==> config.mk <==
export PLATFORM = ihp-sg13g2
export DESIGN_NAME = alu_flag_retire
export DESIGN_NICKNAME = d
export VERILOG_FILES = /design/src/rtl/cpu_pkg.sv /design/src/rtl/cond_eval.sv /design/src/rtl/alu_flag_retire.sv
export SDC_FILE = /design/constraint.sdc
export NUM_CORES = 1
export LEC_CHECK = 0
export ABC_AREA = 1
export BUFFER_PORTS_ARGS = -buffer_cell sg13g2_buf_4
export CAP_MARGIN = 20
export CELL_PAD_IN_SITES_DETAIL_PLACEMENT = 0
export CELL_PAD_IN_SITES_GLOBAL_PLACEMENT = 1
export CORE_UTILIZATION = 46
export DETAILED_ROUTE_END_ITERATION = 8
export GPL_TIMING_DRIVEN = 0
export PLACE_DENSITY_LB_ADDON = 0.1
export SLEW_MARGIN = 5
export SYNTH_ARGS = -nofsm -noshare
export SYNTH_HDL_FRONTEND = slang
export SYNTH_SLANG_ARGS = --single-unit
==> constraint.sdc <==
create_clock -name clk -period 3.4 [get_ports clk]
set_input_delay 0.68 -clock clk [delete_from_list [all_inputs] [get_ports clk]]
set_output_delay 0.68 -clock clk [all_outputs]
set_load 0.005 [all_outputs]
==> src/rtl/cpu_pkg.sv <==
// Shared CPU definitions: condition-code encoding and NZCV flag bit positions.
// Used by the retire stage and by any branch logic that evaluates conditions.
package cpu_pkg;

    localparam int unsigned N_BIT = 3;
    localparam int unsigned Z_BIT = 2;
    localparam int unsigned C_BIT = 1;
    localparam int unsigned V_BIT = 0;

    typedef enum logic [3:0] {
        CondEq = 4'h0,
        CondNe = 4'h1,
        CondCs = 4'h2,
        CondCc = 4'h3,
        CondMi = 4'h4,
        CondPl = 4'h5,
        CondVs = 4'h6,
        CondVc = 4'h7,
        CondHi = 4'h8,
        CondLs = 4'h9,
        CondGe = 4'hA,
        CondLt = 4'hB,
        CondGt = 4'hC,
        CondLe = 4'hD,
        CondAl = 4'hE,
        CondNv = 4'hF
    } cond_e;

endpackage

==> src/rtl/cond_eval.sv <==
// Combinational condition-code evaluator: (cond, nzcv) -> pass.
module cond_eval
    import cpu_pkg::*;
(
    input  logic [3:0] cond,
    input  logic [3:0] nzcv,
    output logic       pass
);

    logic n, z, c, v;

    assign n = nzcv[N_BIT];
    assign z = nzcv[Z_BIT];
    assign c = nzcv[C_BIT];
    assign v = nzcv[V_BIT];

    always_comb begin
        pass = 1'b0;
        case (cond_e'(cond))
            CondEq:  pass = z;
            CondNe:  pass = !z;
            CondCs:  pass = c;
            CondCc:  pass = !c;
            CondMi:  pass = n;
            CondPl:  pass = !n;
            CondVs:  pass = v;
            CondVc:  pass = !v;
            CondHi:  pass = c && !z;
            CondLs:  pass = !c || z;
            CondGe:  pass = (n == v);
            CondLt:  pass = (n != v);
            CondGt:  pass = !z && (n == v);
            CondLe:  pass = z || (n != v);
            CondAl:  pass = 1'b1;
            CondNv:  pass = 1'b0;
            default: pass = 1'b0;
        endcase
    end

endmodule

==> src/rtl/alu_flag_retire.sv <==
// ALU retire stage: condition check, architectural NZCV update and a 2-entry writeback buffer.
// Optional failed-condition counter enabled by defining COND_SKIP_CNT_EN.
module alu_flag_retire
    import cpu_pkg::*;
#(
    parameter int unsigned DATA_W = 32,
    parameter int unsigned RD_W   = 5
) (
    input  logic              clk,
    input  logic              rst,
    input  logic              in_valid,
    output logic              in_ready,
    input  logic [DATA_W-1:0] in_f,
    input  logic [3:0]        in_nzcv,
    input  logic              in_s,
    input  logic              in_wb,
    input  logic [3:0]        in_cond,
    input  logic [RD_W-1:0]   in_rd,
    output logic              flag_c,
    output logic              flag_v,
    output logic [3:0]        nzcv_q,
    output logic              out_valid,
    input  logic              out_ready,
    output logic [DATA_W-1:0] out_f,
    output logic [RD_W-1:0]   out_rd,
    output logic [15:0]       skip_cnt
);

    logic [1:0]        count_q, count_d;
    logic              head_q, head_d;
    logic              tail;
    logic [DATA_W-1:0] buf_f_q  [2];
    logic [RD_W-1:0]   buf_rd_q [2];

    logic pass;
    logic accept;
    logic push;
    logic pop;
    logic set_flags;

    cond_eval u_cond_eval (
        .cond (in_cond),
        .nzcv (nzcv_q),
        .pass (pass)
    );

    // Ready comes from the registered count only, so a pop cannot free a slot in the same cycle.
    assign in_ready  = (count_q != 2'd2);
    assign accept    = in_valid && in_ready;
    assign push      = accept && pass && in_wb;
    assign set_flags = accept && pass && in_s;

    assign out_valid = (count_q != 2'd0);
    assign pop       = out_valid && out_ready;
    assign out_f     = buf_f_q[head_q];
    assign out_rd    = buf_rd_q[head_q];

    // With one entry held the free slot is the one opposite the head.
    assign tail = head_q ^ (count_q == 2'd1);

    assign flag_c = nzcv_q[C_BIT];
    assign flag_v = nzcv_q[V_BIT];

    always_comb begin
        count_d = count_q;
        head_d  = head_q;
        if (push && !pop) begin
            count_d = count_q + 2'd1;
        end else if (pop && !push) begin
            count_d = count_q - 2'd1;
        end
        if (pop) begin
            head_d = !head_q;
        end
    end

    always_ff @(posedge clk) begin
        if (rst) begin
            count_q     <= 2'd0;
            head_q      <= 1'b0;
            nzcv_q      <= 4'd0;
            buf_f_q[0]  <= '0;
            buf_f_q[1]  <= '0;
            buf_rd_q[0] <= '0;
            buf_rd_q[1] <= '0;
        end else begin
            count_q <= count_d;
            head_q  <= head_d;
            if (set_flags) begin
                nzcv_q <= in_nzcv;
            end
            if (push) begin
                buf_f_q[tail]  <= in_f;
                buf_rd_q[tail] <= in_rd;
            end
        end
    end

`ifdef COND_SKIP_CNT_EN
    logic [15:0] skip_cnt_q;

    always_ff @(posedge clk) begin
        if (rst) begin
            skip_cnt_q <= 16'd0;
        end else if (accept && !pass && (skip_cnt_q != 16'hFFFF)) begin
            skip_cnt_q <= skip_cnt_q + 16'd1;
        end
    end

    assign skip_cnt = skip_cnt_q;
`else
    assign skip_cnt = 16'd0;
`endif

endmodule

==> impl_metrics.ini, run 1 <==
[route]
drc = 0
drt_iter0_markers = 95
avgViaCountPerCell = 4.64
wl_per_cell_um = 20.9
antenna_left = 0
via_count = 3270
wirelength_um = 14700
drt_pass1_iterations = 4

[timing]
fin_crit_sh_pct = 67.9
drv_fanout = 1
rsz0062_at_grt = no
slew_viol_final = 0
max_slew.worst_pin.slew_ns = 0.290
slew_headroom_pct = 88.4
tns_ns = 0
clock_skew_ns = 0.00948
hold_ws_ns = 0.286
final_hold_viol_count = 0
timing.final.ws_setup_ns = 1.09
fmax_mhz = 433
period_needed_ns = 2.31
setup_viol = 0

[floorplanning]
rows = 34
pin_count = 112
start_util_pct = 46.8
core_region_area_um2 = 16700
die_height_um = 165
tap_cells = 0
dieWidth_um = 165
die_area_um2 = 27300

[setup_path]
path_cells = buf_1 -> buf_1 -> buf_1 -> buf_1 -> mux2_1 -> buf_4
max_stage_delay_ns = 0.27
cp_common_cell = buf_1
cp_top_family = buffers and inverters
worst-path-buf-inv = 5
r2r_start = nzcv_q[0]$_SDFFE_PP0P_
r2r-end = buf_f_q[1][30]$_SDFFCE_PN0P_
r2r_cells = 13
crit_cells = 6
crit_path_max_fanout = 8
cp.arrival_ns = 1.63
critical_path_class = reg -> out
r2r_slack_ns = 1.38
cp_slowest_cell = buf_1
crit_required_ns = 2.72
crit_path_start_kind = flip-flop
crit_end = out_f[19]
end_kind = primary output

[cts]
cts_hold_buffers = 0
insertion_delay_ns = 0.34
cts_setup_buffers = 0
cts_buffers = 17
h-tree-depth = 4
clk_path_buf_depth = 2
cts-root-buf = buf_4
clock-sinks = 82
cts_tree = built
cts_resized = 0
clk_pin_slew_worst_paths_ns = 0.03

[global_routing]
overflow = 0
grt_pass1_vias = 3566
grt_max_degree = 17
grt_usage_pct = 7.56
grt_pass1_wl_um = 22800
antenna_found_initial = 0

[power_and_ir_drop]
swShare_pct = 18.2
p_int_w = 0.00191
leakage_nw = 452
seqPwrFrac_pct = 59.8
switchingPower_w = 0.000425
power.density_nw_per_um2 = 223
p_total_w = 0.00234
pwr-share-clk_pct = 27.2
peakVddDrop_mv = 12.1
p_comb_share_pct = 13.1

[placement]
gp_congestion = 0.516
port_buffers = 95
placed_area_um2 = 10000
dp_hpwl_um = 11700
pre_cts_ws_ns = 0.909

[logic_synthesis]
synth_area_per_cell_um2 = 16.9
syn_area_um2 = 7790
synth-seq-area-share_pct = 51.6
synth_cells = 462
ys_types = 26
ys_ff_latch = 82
synth_warnings = 1

[cells_and_area]
nNetsFinal = 743
finish.instance_area_um2 = 10500
diodes = 0
fill_cells = 908
area_growth_syn_to_layout_pct = 34.5
drive_above_1_share_pct = 28.0

[job]
drv_cap = 0

[status]
outcome = complete, but fails checks
violations = max-fanout violations

[hold_path]
min_path_type = reg -> reg
registers in the layout, summed over array words and instances (netlist names), named ones only:
register and cells:
buf_rd_q 10, count_q 2, head_q 1, buf_f_q 64
nzcv_q 4
worst min-delay path by stage:
stage	startpoint	endpoint	slack [ns]	cells past startpoint
global placement	buf_f_q[1][7]$_SDFFCE_PN0P_	buf_f_q[1][7]$_SDFFCE_PN0P_	0.27	2
detailed placement	buf_f_q[1][12]$_SDFFCE_PN0P_	buf_f_q[1][12]$_SDFFCE_PN0P_	0.28	2
CTS	buf_f_q[1][12]$_SDFFCE_PN0P_	buf_f_q[1][12]$_SDFFCE_PN0P_	0.29	2
floorplan	buf_f_q[1][15]$_SDFFCE_PN0P_	buf_f_q[1][15]$_SDFFCE_PN0P_	0.27	2
global route	buf_f_q[1][12]$_SDFFCE_PN0P_	buf_f_q[1][12]$_SDFFCE_PN0P_	0.30	2
finish	buf_f_q[1][22]$_SDFFCE_PN0P_	buf_f_q[1][22]$_SDFFCE_PN0P_	0.29	2
worst register-to-register path: cells and delay by family, from the launching register on:
family                 cells  stage delay, ns
AND/OR/NAND/NOR            8            0.78
flip-flops                 1            0.24
XOR/XNOR                   1            0.16
buffers and inverters      4            0.73
Yosys cell counts, drive strengths merged:
library cell / count / area [um^2]
a21oi: 9 / 87.1
and3: 1 / 12.7
buf: 39 / 573
dfrbpq: 82 / 4020
inv: 16 / 92.5
mux2: 37 / 671
nand2: 242 / 1990
nand3: 11 / 99.8
nand4: 1 / 10.9
nor2: 7 / 54.4
nor2b: 4 / 39.9
nor3: 2 / 25.4
o21ai: 5 / 45.4
tiehi: 1 / 7.26
tielo: 1 / 7.26
xnor2: 3 / 43.5
xor2: 1 / 14.5
through the flow:
stage	util, %	cells
global placement	59.2	653
finish	62.9	704
CTS	62.9	704
floorplan	-	558
global route	62.9	704
detailed placement	60.1	673
power groups by stage:
stage               combinational [W]  clock, W  sequential, W
floorplan                    0.000175         0        0.00141
global placement             0.000294         0        0.00141
detailed placement           0.000308         0        0.00141
CTS                          0.000309  0.000647        0.00140
global route                 0.000338  0.000683        0.00140
finish                       0.000305  0.000634        0.00140
final cells by class:
class / count / area, um^2 / area share, %
inverters: 16 / 92.5 / 0.883
clock inverters: 14 / 76.2 / 0.727
tie cells: 98 / 711 / 6.79
clock buffers: 17 / 392 / 3.74
flip-flops and latches: 82 / 4020 / 38.3
repair buffers: 115 / 1520 / 14.5
multi-input cells: 323 / 3090 / 29.5
plain buffers: 39 / 573 / 5.47
per-layer routing:
layer   wire length [um]  up-vias  share of wire (%)  GRT usage [%]
Metal5                 0        -                  0              0
Metal4                94        0               0.64              0
Metal3              6550       25                 45           12.5
Metal2              8040     1374                 55           18.4
Metal1                 -     1871                  -              -
cells in the final DEF, fill, tap and decap left out, drive strengths merged:
cell    synthesis  routed
dfrbpq         82      82
nor2            7       7
xnor2           3       3
and3            1       1
nand2         242     242
inv            16      30
nand4           1       1
mux2           37      37
o21ai           5       5
tielo           1      16
nor3            2       2
xor2            1       1
buf            39     171
nand3          11      11
a21oi           9       9
tiehi           1      82
nor2b           4       4
kinds of logic after synthesis:
| kind of cell | after synthesis | synth area share [%] |
|---|---|---|
| xor+xnor | 4 | 0.745 |
| other cells | 2 | 0.186 |
| flops | 82 | 51.6 |
| buf+inv | 55 | 8.55 |
| simple gates | 268 | 28.6 |
| compound gates | 14 | 1.70 |
| mux | 37 | 8.62 |
(Power assumes the default switching activity.)
==> inputs of run 2 (changes only) <==
--- a/config.mk
+++ b/config.mk
@@ -10,7 +10,7 @@
 export CAP_MARGIN = 20
 export CELL_PAD_IN_SITES_DETAIL_PLACEMENT = 0
 export CELL_PAD_IN_SITES_GLOBAL_PLACEMENT = 1
-export CORE_UTILIZATION = 46
+export CORE_UTILIZATION = 43
 export DETAILED_ROUTE_END_ITERATION = 8
 export GPL_TIMING_DRIVEN = 0
 export PLACE_DENSITY_LB_ADDON = 0.1
==> constraint.sdc (replaced) <==
create_clock -name clk -period 2.2 [get_ports clk]
set_input_delay 0.44 -clock clk [delete_from_list [all_inputs] [get_ports clk]]
set_output_delay 0.44 -clock clk [all_outputs]
set_load 0.005 [all_outputs]
==> run 2 against run 1 <==
  * The flow still finishes with violations (max-fanout violations)
  * Sequential power is 54% higher
  * Worst hold slack worse by 0.023 ns
  * First-iteration DRC count up 11%
  * Combinational power increased by 54%
  * Global-route usage shrank 0.31 points
  * Die area up 5.5%
  * Count of clock-buffer cells in the layout unchanged
  * Critical path depth did not move
  * Setup slack got worse by 0.93 ns
  * Final area is essentially flat
  * Non-clock buffer count is the same
  * Cell count did not move
==> impl_metrics.ini, run 2 (synthesis gave the netlist of run 1 again) <==
[global_routing]
overflow = 0
grt_pass1_wl_um = 23500
grt_usage_pct = 7.25
antenna_found_initial = 0
grt_pass1_vias = 3678
grt_max_degree = 17

[floorplanning]
dieWidth_um = 170
tap_cells = 0
die_height_um = 170
die_area_um2 = 28800
rows = 35
pin_count = 112
start_util_pct = 44.0
core_region_area_um2 = 17700

[cts]
clk_path_buf_depth = 2
cts_buffers = 17
cts_hold_buffers = 0
cts-root-buf = buf_4
insertion_delay_ns = 0.33
clk_pin_slew_worst_paths_ns = 0.03
h-tree-depth = 4
cts_tree = built
clock-sinks = 82

[setup_path]
end_kind = primary output
cp.arrival_ns = 1.60
cp_slowest_cell = buf_1
critical_path_class = reg -> out
path_cells = buf_1 -> buf_1 -> buf_1 -> buf_1 -> mux2_1 -> buf_4
crit_path_max_fanout = 8
crit_path_start_kind = flip-flop
crit_required_ns = 1.76
cp_common_cell = buf_1
max_stage_delay_ns = 0.26

[hold_path]
min_path_type = in -> reg

[route]
via_count = 3247
drt_iter0_markers = 105
wl_metal3_um = 6750
drt_pass1_iterations = 4
wl_per_cell_um = 20.8
wl_metal2_um = 7900
dr_wl_metal4_um = 24
drc = 0
avgViaCountPerCell = 4.61
antenna_left = 0
wirelength_um = 14700

[cells_and_area]
final_cell_mix = nand2_1 (178), buf_4 (100), dfrbpq_1 (82), tiehi (82), nand2_2 (64)
layout_commonest_cell = nand2_1
seq_area_um2 = 4020
diodes = 0
fill_cells = 982
finish.utilization_pct = 59.2
area_growth_syn_to_layout_pct = 34.6
multi_input_area_um2 = 3090
finish.instance_area_um2 = 10500
largest_reg_flops = 64
drive_above_1_share_pct = 28.4
largestRegisters = buf_f_q x64, buf_rd_q x10, nzcv_q x4
top_register = buf_f_q
nNetsFinal = 743

[timing]
period_needed_ns = 2.04
fin_crit_sh_pct = 92.6
final_hold_viol_count = 0
hold_ws_ns = 0.264
setup_viol = 0
max_slew.worst_pin.slew_ns = 0.284
fmax_mhz = 491
clock_skew_ns = 0.00820
slew_viol_final = 0
timing.final.ws_setup_ns = 0.162
rsz0062_at_grt = no
slew_headroom_pct = 88.7
drv_fanout = 1

[power_and_ir_drop]
p_total_w = 0.00361
leakage_nw = 519
peakVddDrop_mv = 8.90
power.density_nw_per_um2 = 344

[placement]
port_buffers = 95
dp_hpwl_um = 11800
placed_area_um2 = 10000
gp_congestion = 0.508
pre_cts_ws_ns = -0.0877

[status]
outcome = complete, but fails checks
violations = max-fanout violations

[job]
drv_cap = 0
-- run 2: cell count changes in the layout (fill, tap and decap cells not counted) --
cell / delta
buf_1: -3
buf_2: +3
-- run 2: cell type report --
| class | instances | share of cell area, % |
|---|---|---|
| Buffer | 39 | 5.47 |
| Tie cell | 98 | 6.78 |
| Multi-Input combinational cell | 323 | 29.5 |
| Clock buffer | 17 | 3.74 |
| Clock inverter | 14 | 0.727 |
| Sequential cell | 82 | 38.3 |
| Inverter | 16 | 0.883 |
| Timing Repair Buffer | 115 | 14.6 |
-- run 2: repair_timing --
action,in CTS,in global routing
endpoints found under the setup margin,0,36
gates resized for setup,0,3
hold endpoints to repair,0,0
setup buffers,0,0
-- run 2: per-layer routing --
metal   vias up  part of all wire (%)  GRT usage [%]
Metal2     1370                    54           17.0
Metal5        -                     0              0
Metal1     1867                     -              -
Metal3       10                    46           12.4
Metal4        0                  0.16              0
-- run 2: worst paths after layout --
| path | start | endpoint | slack [ns] | cells past startpoint |
|---|---|---|---|---|
| worst max-delay path | flip-flop | out_f[26] | 0.16 | 6 |
| worst min-delay path | rst | count_q[0]$_SDFFE_PP0P_ | 0.26 | 2 |
| worst max register to register | nzcv_q[0]$_SDFFE_PP0P_ | buf_f_q[1][5]$_SDFFCE_PN0P_ | 0.29 | 15 |
| worst min register to register | buf_f_q[1][19]$_SDFFCE_PN0P_ | buf_f_q[1][19]$_SDFFCE_PN0P_ | 0.29 | 2 |
-- run 2: critical path: cells and delay by family, from the launching register on --
kind | cells | cell delay [ns]
buf+inv | 5 | 0.86
flops | 1 | 0.17
mux | 1 | 0.24
-- run 2: stage by stage --
stage          instances  TNS (ns)
2_1_floorplan        558         0
3_3_place_gp         653         0
3_5_place_dp         673     -2.82
4_1_cts              704         0
5_1_grt              704         0
6_report             704         0
-- run 2: power breakdown --
part	switching [W]	internal (W)
Sequential	0.0000298	0.00213
Clock	0.000411	0.000567
Combinational	0.000212	0.000258
Total	0.000653	0.00295
==> inputs of run 3 (changes only) <==
==> constraint.sdc (replaced) <==
create_clock -name clk -period 2.2 [get_ports clk]
set_input_delay 0.44 -clock clk [delete_from_list [all_inputs] [get_ports clk]]
set_output_delay 0.44 -clock clk [all_outputs]
set_load 0.05 [all_outputs]
==> run 3 against run 2 <==
  * The flow still finishes with violations (max-fanout violations)
  * Power up 3.5%
  * Sequential cell count unchanged
  * Final area barely moved
  * Non-clock buffer count unchanged
  * Clock skew hardly changed
  * Die area did not move
  * Combinational power up 27%
  * Count of clock-buffer cells in the layout did not move
  * Utilization is essentially flat
==> impl_metrics.ini, run 3 (synthesis gave the netlist of run 1 again) <==
[status]
outcome = complete, but fails checks
violations = max-fanout violations

[hold_path]
min_from = rst
min_path_type = in -> reg

[cells_and_area]
area_growth_syn_to_layout_pct = 34.6
final_cell_mix = nand2_1 (178), buf_4 (100), dfrbpq_1 (82), tiehi (82), nand2_2 (64)
layout_commonest_cell = nand2_1
largestRegisters = buf_f_q x64, buf_rd_q x10, nzcv_q x4
diodes = 0
nNetsFinal = 743
top_register = buf_f_q
finish.instance_area_um2 = 10500
drive_above_1_share_pct = 28.6
largest_reg_flops = 64

[setup_path]
crit_path_start_kind = flip-flop
cp.arrival_ns = 1.61
path_cells = buf_1 -> buf_1 -> buf_1 -> buf_1 -> mux2_1 -> buf_4
critical_path_class = reg -> out
cp_top_family = buffers and inverters
cp_slowest_cell = buf_1
crit_path_max_fanout = 8
end_kind = primary output
r2r_start = nzcv_q[0]$_SDFFE_PP0P_
crit_required_ns = 1.76
cp_common_cell = buf_1
max_stage_delay_ns = 0.25
worst-path-buf-inv = 5

[power_and_ir_drop]
pwr-share-clk_pct = 26.2
p_int_w = 0.00296
p_comb_share_pct = 16.0
leakage_nw = 519
swShare_pct = 20.8
switchingPower_w = 0.000778
seqPwrFrac_pct = 57.8
power.density_nw_per_um2 = 356
peakVddDrop_mv = 8.90

[timing]
max_slew.worst_pin.slew_ns = 0.283
hold_ws_ns = 0.263
drv_fanout = 1
fmax_mhz = 488
setup_viol = 0
final_hold_viol_count = 0
fin_crit_sh_pct = 93.1
period_needed_ns = 2.05
clock_skew_ns = 0.00815
slew_viol_final = 0
slew_headroom_pct = 88.7
rsz0062_at_grt = no
timing.final.ws_setup_ns = 0.153

[floorplanning]
core_region_area_um2 = 17700
pin_count = 112
tap_cells = 0
die_height_um = 170
rows = 35
start_util_pct = 44.0
dieWidth_um = 170
die_area_um2 = 28800

[route]
drc = 0
wirelength_um = 14700
antenna_left = 0
wl_per_cell_um = 20.8
via_count = 3245
avgViaCountPerCell = 4.61
drt_iter0_markers = 92
drt_pass1_iterations = 4

[cts]
cts_resized = 0
cts-root-buf = buf_4
cts_hold_buffers = 0
cts_setup_buffers = 0
clk_path_buf_depth = 2
cts_tree = built
clk_pin_slew_worst_paths_ns = 0.03
clock-sinks = 82
h-tree-depth = 4
insertion_delay_ns = 0.33
cts_buffers = 17

[global_routing]
grt_max_degree = 17
overflow = 0
antenna_found_initial = 0
grt_usage_pct = 7.25
grt_pass1_vias = 3678
grt_pass1_wl_um = 23500

[placement]
dp_hpwl_um = 11800
port_buffers = 95
pre_cts_ws_ns = -0.0877
gp_congestion = 0.508
placed_area_um2 = 10000

[job]
drv_cap = 0
-- run 3: changes by cell type in the layout (fill, tap and decap cells not counted) --
cell | previous run | this run
buf_1 | 40 | 39
buf_2 | 3 | 4
-- run 3: final cells by class --
| class | instances | area [um^2] |
|---|---|---|
| multi-input cells | 323 | 3090 |
| repair buffers | 115 | 1530 |
| flip-flops and latches | 82 | 4020 |
| clock buffers | 17 | 392 |
| tie cells | 98 | 711 |
| plain buffers | 39 | 573 |
| inverters | 16 | 92.5 |
| clock inverters | 14 | 76.2 |
| fillers | 981 | 7230 |
-- run 3: through the flow --
stage | util [%] | setup TNS, ns | cells | power [W]
detailed placement | 56.5 | -2.82 | 673 | 0.00279
global route | 59.2 | 0 | 704 | 0.00388
global placement | 55.7 | 0 | 653 | 0.00276
floorplan | - | 0 | 558 | 0.00257
CTS | 59.2 | 0 | 704 | 0.00378
finish | 59.2 | 0 | 704 | 0.00374
-- run 3: worst paths after layout --
kind | to | slack, ns | depth (start not counted)
worst max-delay path | out_f[20] | 0.15 | 6
worst min-delay path | count_q[0]$_SDFFE_PP0P_ | 0.26 | 2
worst max register to register | buf_f_q[1][5]$_SDFFCE_PN0P_ | 0.28 | 15
worst min register to register | buf_f_q[1][19]$_SDFFCE_PN0P_ | 0.29 | 2
-- run 3: power by group through the flow --
| stage | clock, W | sequential, W | combinational, W |
|---|---|---|---|
| 6_report | 0.000979 | 0.00216 | 0.000598 |
| 5_1_grt | 0.00107 | 0.00216 | 0.000653 |
| 4_1_cts | 0.00101 | 0.00216 | 0.000606 |
| 3_5_place_dp | 0 | 0.00218 | 0.000605 |
| 3_3_place_gp | 0 | 0.00218 | 0.000586 |
| 2_1_floorplan | 0 | 0.00218 | 0.000389 |
-- run 3: metal layers --
metal | wire length [um] | up-vias | track usage [%] | part of all wire (%)
Metal2 | 7860 | 1368 | 17.0 | 54
Metal5 | 0 | - | 0 | 0
Metal1 | - | 1867 | - | -
Metal3 | 6770 | 10 | 12.4 | 46
Metal4 | 24 | 0 | 0 | 0.16
